[config.mk]
export PLATFORM = ihp-sg13g2
export DESIGN_NAME = garage_door_ctrl_v2
export DESIGN_NICKNAME = d
export VERILOG_FILES = /design/src/rtl/garage_door_ctrl_v2_pkg.sv /design/src/rtl/garage_door_ctrl_v2_timer.sv /design/src/rtl/garage_door_ctrl_v2.sv
export SDC_FILE = /design/constraint.sdc
export NUM_CORES = 1
export LEC_CHECK = 0
export ABC_AREA = 1
export BUFFER_PORTS_ARGS = -buffer_cell sg13g2_buf_2
export CORE_MARGIN = 22
export CORE_UTILIZATION = 50
export CTS_BUF_LIST = sg13g2_buf_8
export DETAILED_ROUTE_END_ITERATION = 12
export GPL_TIMING_DRIVEN = 1
export MAX_ROUTING_LAYER = Metal4
export PLACE_DENSITY = 0.76
export RECOVER_POWER = 25
export SETUP_SLACK_MARGIN = 0.5
export SYNTH_ARGS = -nofsm -noshare
export SYNTH_HDL_FRONTEND = slang
export SYNTH_SLANG_ARGS = --single-unit
[constraint.sdc]
create_clock -name clk -period 2.99 [get_ports clk]
set_input_delay 0.299 -clock clk [delete_from_list [all_inputs] [get_ports clk]]
set_output_delay 0.299 -clock clk [all_outputs]
set_load 0.01 [all_outputs]
[src/rtl/garage_door_ctrl_v2_pkg.sv]
// Shared definitions for the garage door controller.
//   state_e   : FSM states; the encoding is visible on state_o for status/debug
//   DIR_UP/DN : travel direction encoding used by last_dir / pend_dir
//   tmr_width : timer width large enough for the biggest terminal count,
//               plus one bit of headroom so the counter saturates harmlessly
package garage_door_ctrl_v2_pkg;

    typedef enum logic [2:0] {
        ST_SETTLE  = 3'd0,
        ST_CLOSED  = 3'd1,
        ST_OPEN    = 3'd2,
        ST_MV_UP   = 3'd3,
        ST_MV_DN   = 3'd4,
        ST_STOPPED = 3'd5,
        ST_PAUSE   = 3'd6,
        ST_FAULT   = 3'd7
    } state_e;

    localparam logic DIR_UP = 1'b0;
    localparam logic DIR_DN = 1'b1;

    function automatic int tmr_width(input int a, input int b, input int c);
        int m;
        m = a;
        if (b > m) m = b;
        if (c > m) m = c;
        return $clog2(m) + 1;
    endfunction

endpackage

[src/rtl/garage_door_ctrl_v2_timer.sv]
// gdc_timer: shared state-dwell counter.
//   clk, rst_n : clock, async active-low reset
//   clr        : synchronous clear (takes priority over counting)
//   count      : cycles since last clear, saturating at all-ones
module gdc_timer #(
    parameter int TMR_W = 8
) (
    input  logic             clk,
    input  logic             rst_n,
    input  logic             clr,
    output logic [TMR_W-1:0] count
);

    always_ff @(posedge clk or negedge rst_n) begin
        if (!rst_n)
            count <= '0;
        else if (clr)
            count <= '0;
        else if (count != {TMR_W{1'b1}})
            count <= count + 1'b1;
    end

endmodule

[src/rtl/garage_door_ctrl_v2.sv]
// garage_door_ctrl_v2: Moore FSM driving a garage door motor.
//   clk, rst_n         : clock, async active-low reset
//   activate           : push-button level (debounced); rising edge acts
//   up_max, down_max   : fully-open / fully-closed limit switches
//   obstruct           : beam-break, high = obstruction
//   fault_clr          : pulse, leaves FAULT
//   up_m, down_m       : motor enables (never both high)
//   fault              : high while in FAULT
//   state_o            : current state encoding
// Every direction start passes through PAUSE so the motor sees at least
// DEAD_CYC off cycles before it is driven again.
module garage_door_ctrl_v2
    import garage_door_ctrl_v2_pkg::*;
#(
    parameter int MOVE_TIMEOUT  = 4096,
    parameter int AUTOCLOSE_CYC = 0,
    parameter int DEAD_CYC      = 8
) (
    input  logic       clk,
    input  logic       rst_n,
    input  logic       activate,
    input  logic       up_max,
    input  logic       down_max,
    input  logic       obstruct,
    input  logic       fault_clr,
    output logic       up_m,
    output logic       down_m,
    output logic       fault,
    output logic [2:0] state_o
);

    localparam int TMR_W = tmr_width(MOVE_TIMEOUT, AUTOCLOSE_CYC, DEAD_CYC);

    localparam logic [TMR_W-1:0] MOVE_LAST = TMR_W'(MOVE_TIMEOUT - 1);
    localparam logic [TMR_W-1:0] DEAD_LAST = TMR_W'(DEAD_CYC - 1);
    localparam logic [TMR_W-1:0] AC_LAST   =
        (AUTOCLOSE_CYC == 0) ? '0 : TMR_W'(AUTOCLOSE_CYC - 1);
    localparam logic             AC_EN     = (AUTOCLOSE_CYC != 0);

    state_e           state, nxt;
    logic             act_q;
    logic             last_dir, last_nxt;
    logic             pend_dir, pend_nxt;
    logic             act_edge;
    logic             tmr_clr;
    logic [TMR_W-1:0] tmr;

    assign act_edge = activate & ~act_q;

    gdc_timer #(.TMR_W(TMR_W)) u_timer (
        .clk   (clk),
        .rst_n (rst_n),
        .clr   (tmr_clr),
        .count (tmr)
    );

    always_comb begin
        nxt      = state;
        pend_nxt = pend_dir;
        last_nxt = last_dir;

        // Both limits at once means a broken sensor: latch into FAULT.
        if (state != ST_FAULT && up_max && down_max) begin
            nxt = ST_FAULT;
        end else begin
            case (state)
                ST_SETTLE: begin
                    if (down_max)    nxt = ST_CLOSED;
                    else if (up_max) nxt = ST_OPEN;
                    else             nxt = ST_STOPPED;
                end
                ST_CLOSED: begin
                    if (act_edge) begin
                        nxt      = ST_PAUSE;
                        pend_nxt = DIR_UP;
                    end
                end
                ST_OPEN: begin
                    if (act_edge || (AC_EN && tmr == AC_LAST && !obstruct)) begin
                        nxt      = ST_PAUSE;
                        pend_nxt = DIR_DN;
                    end
                end
                ST_MV_UP: begin
                    if (up_max)                nxt = ST_OPEN;
                    else if (tmr == MOVE_LAST) nxt = ST_FAULT;
                    else if (act_edge)         nxt = ST_STOPPED;
                end
                ST_MV_DN: begin
                    if (down_max) begin
                        nxt = ST_CLOSED;
                    end else if (obstruct) begin
                        nxt      = ST_PAUSE;   // auto-reverse
                        pend_nxt = DIR_UP;
                    end else if (tmr == MOVE_LAST) begin
                        nxt = ST_FAULT;
                    end else if (act_edge) begin
                        nxt = ST_STOPPED;
                    end
                end
                ST_STOPPED: begin
                    if (act_edge) begin
                        nxt      = ST_PAUSE;
                        pend_nxt = ~last_dir;
                    end
                end
                ST_PAUSE: begin
                    if (tmr == DEAD_LAST) begin
                        if (pend_dir == DIR_UP) nxt = ST_MV_UP;
                        else if (!obstruct)     nxt = ST_MV_DN;
                        else                    nxt = ST_STOPPED;
                    end
                end
                ST_FAULT: begin
                    if (fault_clr) nxt = ST_SETTLE;
                end
                default: nxt = ST_FAULT;
            endcase
        end

        if (nxt == ST_MV_UP) last_nxt = DIR_UP;
        if (nxt == ST_MV_DN) last_nxt = DIR_DN;
    end

    // A beam across the opening holds the auto-close countdown at zero.
    assign tmr_clr = (nxt != state) || (state == ST_OPEN && obstruct);

    // Outputs are registered decodes of the next state, so they always
    // equal a decode of the current state (and of reset during reset).
    always_ff @(posedge clk or negedge rst_n) begin
        if (!rst_n) begin
            state    <= ST_SETTLE;
            act_q    <= 1'b0;
            last_dir <= DIR_UP;
            pend_dir <= DIR_UP;
            up_m     <= 1'b0;
            down_m   <= 1'b0;
            fault    <= 1'b0;
        end else begin
            state    <= nxt;
            act_q    <= activate;
            last_dir <= last_nxt;
            pend_dir <= pend_nxt;
            up_m     <= (nxt == ST_MV_UP);
            down_m   <= (nxt == ST_MV_DN);
            fault    <= (nxt == ST_FAULT);
        end
    end

    assign state_o = state;

endmodule
=== Word level (Yosys, flattened, before mapping) ===
Index checks and enable logic that the tools add are counted.

* Output and inout bits: 6
* ROM bits: 0
* Memories: 0
* Bits in latches: 0
* Memory bits (writable): 0
* Register bits after elaboration: 22

* Add/subtract/negate cells: 1
* Mux-type cells: 24
* $lt $le $gt $ge: 0
* Multiply operators: 0
* Divide/modulo/power cells: 0
* Bitwise gates (word level): 4
* Reductions and logical operators: 10
* Shifts and indexed selects: 0
* Eq/ne operators: 20

{| class="wikitable"
|+ Operator list
! kind !! number
|-
| $mux 3 || 12
|-
| $mux 13 || 2
|-
| $eq 3x3->1 const B || 6
|-
| $pmux 3 s6 || 1
|-
| $add 13x1->13 const B || 1
|-
| $eq 13x12->1 const B || 1
|-
| $eq 13x3->1 const B || 1
|-
| $ne 13x13->1 const B || 1
|-
| $ne 2x2->1 const B || 5
|-
| $eq 3x2->1 const B || 3
|-
| $mux 1 || 8
|-
| $reduce_and 7->1 || 1
|-
| $pmux 1 s4 || 1
|-
| $reduce_bool 2->1 || 2
|-
| $reduce_bool 4->1 || 1
|-
| $eq 3x1->1 const B || 1
|-
| $logic_and 1x1->1 || 3
|-
| $logic_not 3->1 || 1
|-
| $ne 3x3->1 || 1
|-
| $ne 3x3->1 const B || 1
|-
| $not 1->1 || 3
|-
| $reduce_or 3->1 || 1
|-
| $and 1x1->1 || 1
|-
| $logic_or 1x1->1 || 1
|}

=== Logic depth before layout (Yosys ltp) ===
Gate-level depths: netlist of the first run.

* Depth in word-level cells: 11
* Depth in mapped cells: 13
* Mapped depth without buffers: 12

=== By module ===
A second synthesis of the first run with hierarchy kept.

* Cell total of the unflattened synthesis: 237
* Area total of the unflattened synthesis: 2894.0 um2

{| class="wikitable"
|+ Modules (own cells, without submodules)
! module !! area each (um2) !! instances !! cells an instance
|-
| garage_door_ctrl_v2 || 1747.3 || 1 || 161
|-
| gdc_timer || 1146.7 || 1 || 76
|}

=== Worst setup path before layout of the first run ===
OpenSTA, ideal clock, no wires.

* Kind: register -> register
* Start: register u_timer.count[8]
* End: register u_timer.count[10]
* Stages on the path, launching flop included: 14
* Setup slack: 1633 ps
* Buffers on the path: 1
* Arrival time: 1238 ps
* Cell sequence: dfrbpq_1 > nand2_1 > nor2_1 > nand2_2 > nor3_2 > nand3_1 > nand2b_1 > nand2_2 > nand2_2 > nand2_2 > nand2_1 > nand3_1 > buf_4 > nor2_2

* Longest elaborated chain between the ends: 9
* Elaborated cells between the ends (all ways): 16

{| class="wikitable"
|+ Ends and longest elaborated chain
! element !! line !! text
|-
| from (decl) || garage_door_ctrl_v2_timer.sv:11 || <nowiki>output logic [TMR_W-1:0] count</nowiki>
|-
| from (signal assigned) || garage_door_ctrl_v2_timer.sv:20 || <nowiki>count <= count + 1'b1;</nowiki>
|-
| $eq 13x12->1 || garage_door_ctrl_v2.sv:86, garage_door_ctrl_v2.sv:95 ||
|-
| $mux 3 || garage_door_ctrl_v2.sv:86 || <nowiki>else if (tmr == MOVE_LAST) nxt = ST_FAULT;</nowiki>
|-
| $mux 3 || garage_door_ctrl_v2.sv:92 || <nowiki>end else if (obstruct) begin</nowiki>
|-
| $mux 3 || garage_door_ctrl_v2.sv:90 || <nowiki>if (down_max) begin</nowiki>
|-
| $pmux 3 s6 (*) || garage_door_ctrl_v2.sv:66 || <nowiki>case (state)</nowiki>
|-
| $mux 3 (*) || garage_door_ctrl_v2.sv:63 || <nowiki>if (state != ST_FAULT && up_max && down_max) begin</nowiki>
|-
| named net nxt[2] || garage_door_ctrl_v2.sv:40 || <nowiki>state_e state, nxt;</nowiki>
|-
| $ne 3x3->1 (*) || garage_door_ctrl_v2.sv:126 || <nowiki>assign tmr_clr = (nxt != state) || (state == ST_OPEN && obstruct);</nowiki>
|-
| $logic_or 1x1->1 (*) || garage_door_ctrl_v2.sv:126 ||
|-
| $mux 13 / $reduce_bool 2->1 (equally long branches) || n/a ||
|}

The timed path passes the listed nets; every way through them passes the cells marked *. The select of a mux whose other input is x is not followed.
A chain may end at the register's enable or synchronous reset.

=== Worst setup path after layout of the first run ===
* Start: register state[0] (netlist: state_o[0])
* End: register u_timer.count[1]

* Longest elaborated chain between the ends: 9
* Elaborated cells between the ends (all ways): 27

{| class="wikitable"
|+ Ends and longest elaborated chain
! element !! line !! text
|-
| from (decl) || garage_door_ctrl_v2.sv:40 ||
|-
| from (signal assigned) || garage_door_ctrl_v2.sv:140 || <nowiki>state <= nxt;</nowiki>
|-
| $mux 3 || garage_door_ctrl_v2.sv:87, garage_door_ctrl_v2.sv:97 ||
|-
| $mux 3 || garage_door_ctrl_v2.sv:86 ||
|-
| $mux 3 || garage_door_ctrl_v2.sv:92 ||
|-
| $mux 3 || garage_door_ctrl_v2.sv:90 ||
|-
| $pmux 3 s6 || garage_door_ctrl_v2.sv:66 ||
|-
| $mux 3 || garage_door_ctrl_v2.sv:63 ||
|-
| $ne 3x3->1 || garage_door_ctrl_v2.sv:126 ||
|-
| $logic_or 1x1->1 (*) || garage_door_ctrl_v2.sv:126 ||
|-
| $mux 13 / $reduce_bool 2->1 (equally long branches) || n/a ||
|}

Mark *: on every way between the ends. The rest lies on a longest branch, timed or not.

==> metrics.yaml, run 1 <==
relSlewSlack_pct: 89.2
htree_levels: 2
die_h_um: 113
cts_hold_buf: 0
synth.area.mux_share_pct: 0
arrival_ns: 1.85
root_buffer: "buf_8"
start_util_pct: 50.9
drtAntennaViolNets: 0
grt_pass1_vias: 1141
grtUsageTotal_pct: 6.47
period_share_pct: 61.7
cts_tree: "done"
ys.warnings.count: 1
drv_fanout: 0
wl_metal2_mm: 2.06
place_ws_ns: 1.13
drt-initial-drc-count: 63
cts_buffer_depth: 2
overflow: 0
grt_pass1_wl_mm: 6.43
max_freq_mhz: 542
synth_top_area_cell: "dfrbpq_1"
synth-seq-cells: 22
wl_per_cell_um: 19.1
vias_per_cell: 5.79
synth_compound_area_share_pct: 6.13
powerDensity_nw_per_um2: 390
io_buffer_count: 12
nets: 206
grt_start_max_net_pins: 9
ir_drop_mv: 2.69
seq_area_frac_synth_pct: 45.0
rows: 18
io_pins: 13
slowest_stage: "nand3_1"
cp_cell_sequence: "buf_1 > nand3_1 > nand3_1 > o21ai_1 > nor2_1 > nand2_1 > nor2_1 > nand3_1 > nand2_1 > nand3_1 > buf_1 > nor2_1"
route.detailed.drc: 0
core_area_um2: 4700
min_path_type: "in2reg"
synth_top_area_share_pct: 45.0
first_pass_iters: 4
end_kind: "flop"
area_growth_pct: 9.77
vias: 1152
finalWeightedCongestion: 0.609
syn-num-nets: 185
drv_cap: 0
die-area_um2: 12800
synth_area_leaders: "dfrbpq_1, nand2_1, nor2_1, inv_1, nor2_2"
synth_xor_area_share_pct: 3.64
synth_area_um2: 2400
crit_path_max_incr_delay_ns: 0.25
routed_wl_mm: 3.80
setup_tns_ns: 0
fin_crit_ns: 1.84
wl_metal4_um: 240
outcome: "completed"
clk_latency_ns: 0.14
taps: 0
start_kind: "flop"
clock_sinks: 22
cp_common_cell: "nand3_1"
cts_resized: 0
maxSlewViolCount: 0
final_layout_size_suffix_gt1_share_pct: 16.6
synthSimpleGateAreaFrac_pct: 39.7
whs_ns: 0.247
hold_violations: 0
numCtsBuffers: 5
dpl.hpwl_mm: 3.17
p_leak_nw: 140
tightest_slew_ns: 0.271
finClkSkew_ns: 0.00273
rsz0062_at_grt: "false"
grt_antenna_before_repair: 0
syn_inst: 178
required_ns: 3.00
setup_viol: 0
yosysUniqueCellTypes: 19
layout_setup_ws_ns: 1.15
post-route-util_pct: 55.9
cts.repair_timing.setup_buffer_count: 0
synth.avg_cell_area_um2: 13.5
cp_max_fo: 8
total_power_mw: 1.02
crit_type: "reg2reg"
path_clk_slew_ns: 0.03
wl_metal3_mm: 1.49
synth_comb_area_leader: "simple AND/OR/NAND/NOR gates"
die_w_um: 113
diodes: 0
[path summary, 6_finish.rpt]
path	startpoint	to	slack [ns]	depth (start not counted)
min in group asynchronous	rst_n	fault	0.50	1
setup / recovery	state_o[0]	u_timer.count[1]	1.15	12
hold / removal	activate	act_q	0.25	1
setup reg to reg	state_o[0]	u_timer.count[1]	1.15	12
hold reg to reg	last_dir	last_dir	0.31	2
max in group asynchronous	rst_n	u_timer.count[3]	1.93	3
[registers in the layout, indices dropped and copies added, names as in the netlist]
register	cells
act_q	1
down_m	1
fault	1
last_dir	1
pend_dir	1
state_o	3
u_timer.count	13
up_m	1
[logic make-up (layout without fill, tap and decap cells)]
kind of cell	Yosys count	in the layout
compound gates	16	16
xor+xnor	6	6
buf+inv	22	43
flops	22	22
simple gates	112	112
[synth_stat cells (all sizes together)]
master and instances:
a21oi 6, a22oi 1, buf 2, dfrbpq 22
inv 20, nand2 45, nand2b 6, nand3 12
nand4 1, nor2 38, nor2b 2, nor3 8
o21ai 9, xnor2 5, xor2 1
[final cells by class]
cell class              instances  area, µm²
inverters                      20        109
repair buffers                 16        129
flip-flops and latches         22       1080
multi-input cells             134       1180
clock inverters                 2       10.9
fillers                       268       2070
clock buffers                   5        118
[critical path, delay by kind of cell, from the launching register on]
kind	cells	cell delay (ns)
and+or+nand+nor	9	1.02
DFF	1	0.19
buffers and inverters	2	0.43
AOI/OAI and AO/OA	1	0.08
[per-layer routing]
metal,GRT usage (%),part of all wire (%),up-vias
Metal4,0.541,6.3,0
Metal3,6.15,39,39
Metal1,-,-,618
Metal2,12.8,54,495
Metal5,-,0,-
[through the flow]
step,std cells,instance area [µm²]
after CTS,199,2640
final,199,2630
after floorplan,178,2400
after global routing,199,2630
after detailed placement,192,2510
after global placement,192,2510
[report_power, final]
part / internal [mW] / switching [mW] / total (mW)
clock: 0.125 / 0.0716 / 0.197
sequential: 0.473 / 0.0217 / 0.494
combinational: 0.114 / 0.219 / 0.333
[placed cells by master, fill, tap and decap left out, types with 6 or more instances in the layout]
| cell | n |
|---|---|
| dfrbpq_1 | 22 |
| nand2b_1 | 6 |
| o21ai_1 | 9 |
| nand3_1 | 12 |
| a21oi_1 | 6 |
| nor3_1 | 6 |
| buf_1 | 9 |
| buf_2 | 7 |
| nor2_1 | 28 |
| nor2_2 | 10 |
| nand2_1 | 36 |
| inv_1 | 22 |
| nand2_2 | 9 |
(Power assumes the default switching activity.)
==> run 2: changes to the inputs <==
==> constraint.sdc (replaced) <==
create_clock -name clk -period 1.79 [get_ports clk]
set_input_delay 0.179 -clock clk [delete_from_list [all_inputs] [get_ports clk]]
set_output_delay 0.179 -clock clk [all_outputs]
set_load 0.01 [all_outputs]
==> metrics.yaml, run 2 (synthesis results as in run 1) <==
r2r-start: "state_o[2]"  # was state_o[0]
clock_sinks: 22  # unchanged
rsz0062_at_grt: "true"  # was false
area_growth_pct: 29.9  # was 9.77%
rrSetupSlack_ns: 0.39  # was 1.15 ns
nets: 249  # was 206
finClkSkew_ns: 0.00293  # was 0.00273 ns
die_h_um: 113  # unchanged
drv_fanout: 0  # unchanged
total_power_mw: 1.99  # was 1.02 mW
grt_pass1_wl_mm: 7.60  # was 6.43 mm
p_leak_nw: 116  # was 140 nW
vias: 1383  # was 1152
vias_per_cell: 5.71  # was 5.79
drtAntennaViolNets: 0  # unchanged
clk_latency_ns: 0.14  # about the same
cts_tree: "done"  # unchanged
path_clk_slew_ns: 0.03  # about the same
largest_reg_flops: 13  # unchanged
place_ws_ns: 0.130  # was 1.13 ns
final_layout_size_suffix_gt1_share_pct: 34.3  # was 16.6%
r2r-end: "u_timer.count[11]"  # was u_timer.count[1]
dp_cells: 194  # was 192
required_ns: 1.81  # was 3.00 ns
route.detailed.drc: 0  # unchanged
crit_type: "reg2reg"  # unchanged
root_buffer: "buf_8"  # unchanged
startpoint: "state_o[2]"  # was state_o[0]
setup_tns_ns: 0  # unchanged
routed_wl_mm: 4.82  # was 3.80 mm
die-area_um2: 12800  # unchanged
tightest_slew_ns: 0.227  # was 0.271 ns
start_util_pct: 50.9  # unchanged
die_w_um: 113  # unchanged
max_freq_mhz: 715  # was 542 MHz
grt_antenna_before_repair: 0  # unchanged
cp_max_fo: 5  # was 8
htree_levels: 2  # unchanged
dpl.hpwl_mm: 3.14  # was 3.17 mm
grt_start_max_net_pins: 9  # unchanged
period_share_pct: 78.1  # was 61.7%
io_pins: 13  # unchanged
relSlewSlack_pct: 90.9  # was 89.2%
first_pass_iters: 4  # unchanged
powerDensity_nw_per_um2: 640  # was 390 nW/µm²
layout_commonest_cell: "buf_1"  # was nand2_1
grtUsageTotal_pct: 7.60  # was 6.47%
core_area_um2: 4700  # unchanged
rows: 18  # unchanged
wl_per_cell_um: 19.9  # was 19.1 µm
drv_cap: 0  # unchanged
wl_metal4_um: 327  # was 240 µm
taps: 0  # unchanged
reg2regPathDepth: 12  # unchanged
wl_metal3_mm: 1.67  # was 1.49 mm
hold_violations: 0  # unchanged
end_kind: "flop"  # unchanged
finalNonFillerCells: 242  # was 199
fin_crit_ns: 1.40  # was 1.84 ns
start_kind: "flop"  # unchanged
grt_pass1_vias: 1274  # was 1141
fillers: 247  # was 268
outcome: "completed"  # unchanged
maxSlewViolCount: 0  # unchanged
final_cell_mix: "buf_1, nand2_1, nor2_2"  # was nand2_1, nor2_1, inv_1, dfrbpq_1, nand3_1
drt-initial-drc-count: 119  # was 63
overflow: 0  # unchanged
top_layer_used: "Metal4"  # unchanged
arrival_ns: 1.42  # was 1.85 ns
min_path_type: "in2reg"  # unchanged
ir_drop_mv: 12.0  # was 2.69 mV
io_buffer_count: 12  # unchanged
cts_buffer_depth: 2  # unchanged
layout_setup_ws_ns: 0.392  # was 1.15 ns
wl_metal2_mm: 2.82  # was 2.06 mm
diodes: 0  # unchanged
cp-endpoint: "u_timer.count[11]"  # was u_timer.count[1]
setup_viol: 0  # unchanged
numCtsBuffers: 5  # unchanged
finalWeightedCongestion: 0.616  # was 0.609
largest_register: "u_timer.count"  # unchanged
==> run 2: what timing repair did <==
item,4_1_cts,5_1_grt
setup endpoints to repair,14,18
setup buffers,30,11
gates resized for setup,24,13
hold buffers,0,0
gates cloned,0,0
pin swaps,10,16
==> run 2: worst max-delay path, stage by stage, from the launching register on <==
cell      delay (ns)
dfrbpq_2        0.21
buf_1           0.09
nor2_2          0.05
nand2_1         0.08
nor2_1          0.05
nor3_1          0.14
nand2_2         0.08
nor2_2          0.08
nand3_1         0.12
nand2_2         0.07
nand3_1         0.11
buf_2           0.14
nor2_2          0.06
==> run 2: per-stage QoR <==
step | instance area (µm²) | hold slack, ns | utilization [%]
after floorplan | 2430 | 0.211 | -
after global placement | 2550 | 0.277 | 54.2
after detailed placement | 2550 | 0.281 | 54.2
after CTS | 2970 | 0.123 | 63.2
after global routing | 3110 | 0.119 | 66.2
final | 3110 | 0.129 | 66.2
==> run 2: worst min-delay path by stage <==
stage          startpoint    end  depth (start not counted)
2_1_floorplan    activate  act_q                          0
3_3_place_gp     activate  act_q                          1
3_5_place_dp     activate  act_q                          1
4_1_cts          activate  act_q                          1
5_1_grt          activate  act_q                          1
6_report         activate  act_q                          1
==> run 2: layer usage <==
metal	up-vias	track usage, %
Metal1	706	-
Metal2	619	16.0
Metal3	58	6.87
Metal4	0	0.154
Metal5	-	-
==> run 2: cell type report <==
type	count	area (µm²)	area share, %
multi-input cells	134	1300	41.9
flip-flops and latches	22	1090	35.2
repair buffers	59	470	15.1
clock buffers	5	118	3.79
inverters	20	114	3.67
clock inverters	2	10.9	0.350
==> run 2: power breakdown <==
| part | switching (mW) | internal [mW] | total [mW] |
|---|---|---|---|
| clock network | 0.131 | 0.209 | 0.340 |
| logic | 0.492 | 0.324 | 0.816 |
| registers | 0.0377 | 0.797 | 0.835 |
| total | 0.660 | 1.33 | 1.99 |
==> run 3: changes to the inputs <==
==> constraint.sdc (replaced) <==
create_clock -name clk -period 1.3 [get_ports clk]
set_input_delay 0.13 -clock clk [delete_from_list [all_inputs] [get_ports clk]]
set_output_delay 0.13 -clock clk [all_outputs]
set_load 0.01 [all_outputs]
==> metrics.yaml, run 3 (synthesis results as in run 1) <==
outcome: "finished with violations"  # was completed
violations: "setup timing"
final_layout_size_suffix_gt1_share_pct: 34.8  # was 34.3%
cp_num_buf_inv: 4  # was 2
crit_path_max_incr_delay_ns: 0.20  # was 0.21 ns
finalNonFillerCells: 253  # was 242
diodes: 0  # unchanged
layout_commonest_cell: "buf_1"  # unchanged
tightest_slew_ns: 0.218  # was 0.227 ns
layout_setup_ws_ns: -0.225  # was 0.392 ns
period_share_pct: 117  # was 78.1%
clk_latency_ns: 0.14  # about the same
root_buffer: "buf_8"  # unchanged
holdCritStartpoint: "activate"  # unchanged
rsz0062_at_grt: "true"  # unchanged
largest_register: "u_timer.count"  # unchanged
htree_levels: 2  # unchanged
cp_max_fo: 6  # was 5
finalWeightedCongestion: 0.618  # was 0.616
die-area_um2: 12800  # unchanged
cp_top_family: "simple AND/OR/NAND/NOR gates"  # unchanged
drv_cap: 0  # unchanged
cp_common_cell: "nand2_2"  # was nor2_2
core_area_um2: 4700  # unchanged
ir_drop_mv: 7.32  # was 12.0 mV
setup_viol: 17  # was 0
place_ws_ns: -0.148  # was 0.130 ns
cts_tree: "done"  # unchanged
dp_cells: 223  # was 194
path_clk_slew_ns: 0.03  # about the same
min_path_type: "in2reg"  # unchanged
p_leak_nw: 113  # was 116 nW
first_pass_iters: 4  # unchanged
grt_start_max_net_pins: 8  # was 9
drt-initial-drc-count: 142  # was 119
grt_antenna_before_repair: 0  # unchanged
routed_wl_mm: 5.51  # was 4.82 mm
slowest_stage: "dfrbpq_2"  # unchanged
grt_pass1_wl_mm: 8.08  # was 7.60 mm
grt_pass1_vias: 1324  # was 1274
arrival_ns: 1.54  # was 1.42 ns
route.detailed.drc: 0  # unchanged
rows: 18  # unchanged
wl_per_cell_um: 21.8  # was 19.9 µm
final_cell_mix: "buf_1, nand2_1, nand2_2, nor2_2, inv_1"  # was buf_1, nand2_1, nor2_2
drv_fanout: 0  # unchanged
startpoint: "u_timer.count[7]"  # was state_o[2]
maxSlewViolCount: 0  # unchanged
powerDensity_nw_per_um2: 883  # was 640 nW/µm²
vias_per_cell: 5.83  # was 5.71
hold_violations: 0  # unchanged
stdcell_area_um2: 3260  # was 3110 µm²
numCtsBuffers: 5  # unchanged
start_kind: "flop"  # unchanged
end_kind: "flop"  # unchanged
post-route-util_pct: 69.3  # was 66.2%
fin_crit_ns: 1.53  # was 1.40 ns
relSlewSlack_pct: 91.3  # was 90.9%
cp_cell_sequence: "nand2_2 > nor2_2 > nand2_2 > buf_4 > nor3_2 > nand3_1 > buf_4 > nand2_2 > nand2_2 > nand2_2 > nand2_1 > nand2_1 > nand3_1 > buf_4 > buf_8 > nor2_2"  # was buf_1 > nor2_2 > nand2_1 > nor2_1 > nor3_1 > nand2_2 > nor2_2 > nand3_1 > nand2_2 > nand3_1 > buf_2 > nor2_2
drtAntennaViolNets: 0  # unchanged
finClkSkew_ns: 0.00480  # was 0.00293 ns
io_pins: 13  # unchanged
start_util_pct: 50.9  # unchanged
place_area_um2: 2800  # was 2550 µm²
die_w_um: 113  # unchanged
clock_sinks: 22  # unchanged
taps: 0  # unchanged
io_buffer_count: 12  # unchanged
grtUsageTotal_pct: 8.08  # was 7.60%
die_h_um: 113  # unchanged
overflow: 0  # unchanged
dpl.hpwl_mm: 3.61  # was 3.14 mm
nets: 260  # was 249
area_growth_pct: 36.1  # was 29.9%
crit_type: "reg2reg"  # unchanged
vias: 1475  # was 1383
required_ns: 1.31  # was 1.81 ns
total_power_mw: 2.88  # was 1.99 mW
r2r-start: "u_timer.count[7]"  # was state_o[2]
cts_buffer_depth: 2  # unchanged
max_freq_mhz: 656  # was 715 MHz
largest_reg_flops: 13  # unchanged
## run 3: changes by cell type in the layout (fill, tap and decap cells not counted), sizes merged
cell | before | now
buf | 64 | 75
## run 3: layer usage
metal	routed length (µm)	share of wire [%]	track usage, %	up-vias
Metal1	-	-	-	730
Metal4	591	11	0.347	0
Metal5	0	0	-	-
Metal2	3050	55	16.9	653
Metal3	1870	34	7.27	92
## run 3: final cells by class
cell class,instances,area (µm²)
multi-input cells,134,1300
inverters,20,118
clock inverters,2,10.9
flip-flops and latches,22,1100
repair buffers,70,619
clock buffers,5,118
fillers,221,1440
## run 3: per-stage QoR
stage / setup TNS, ns / hold WS, ns
after floorplan: -0.454 / 0.162
after global placement: -0.830 / 0.228
after detailed placement: -1.74 / 0.232
after CTS: -0.789 / 0.0802
after global routing: -4.06 / 0.0755
final: -2.78 / 0.0841
## run 3: timing repair
item                                    CTS  global route
endpoints found under the setup margin   21            21
resized for setup                        18            15
hold buffers                              0             0
setup buffers                            17             6
pin swaps                                 9            14
## run 3: power by group
group,switching (mW),internal (mW)
clock,0.170,0.288
sequential,0.0622,1.10
combinational,0.691,0.569
## run 3: final timing paths
check | endpoint | slack [ns] | cells after the start
hold / removal | act_q | 0.08 | 1
hold reg to reg | last_dir | 0.31 | 2
max in group asynchronous | act_q | 0.76 | 2
min in group asynchronous | u_timer.count[2] | 0.28 | 1
setup / recovery | u_timer.count[4] | -0.23 | 16
setup reg to reg | u_timer.count[4] | -0.23 | 16
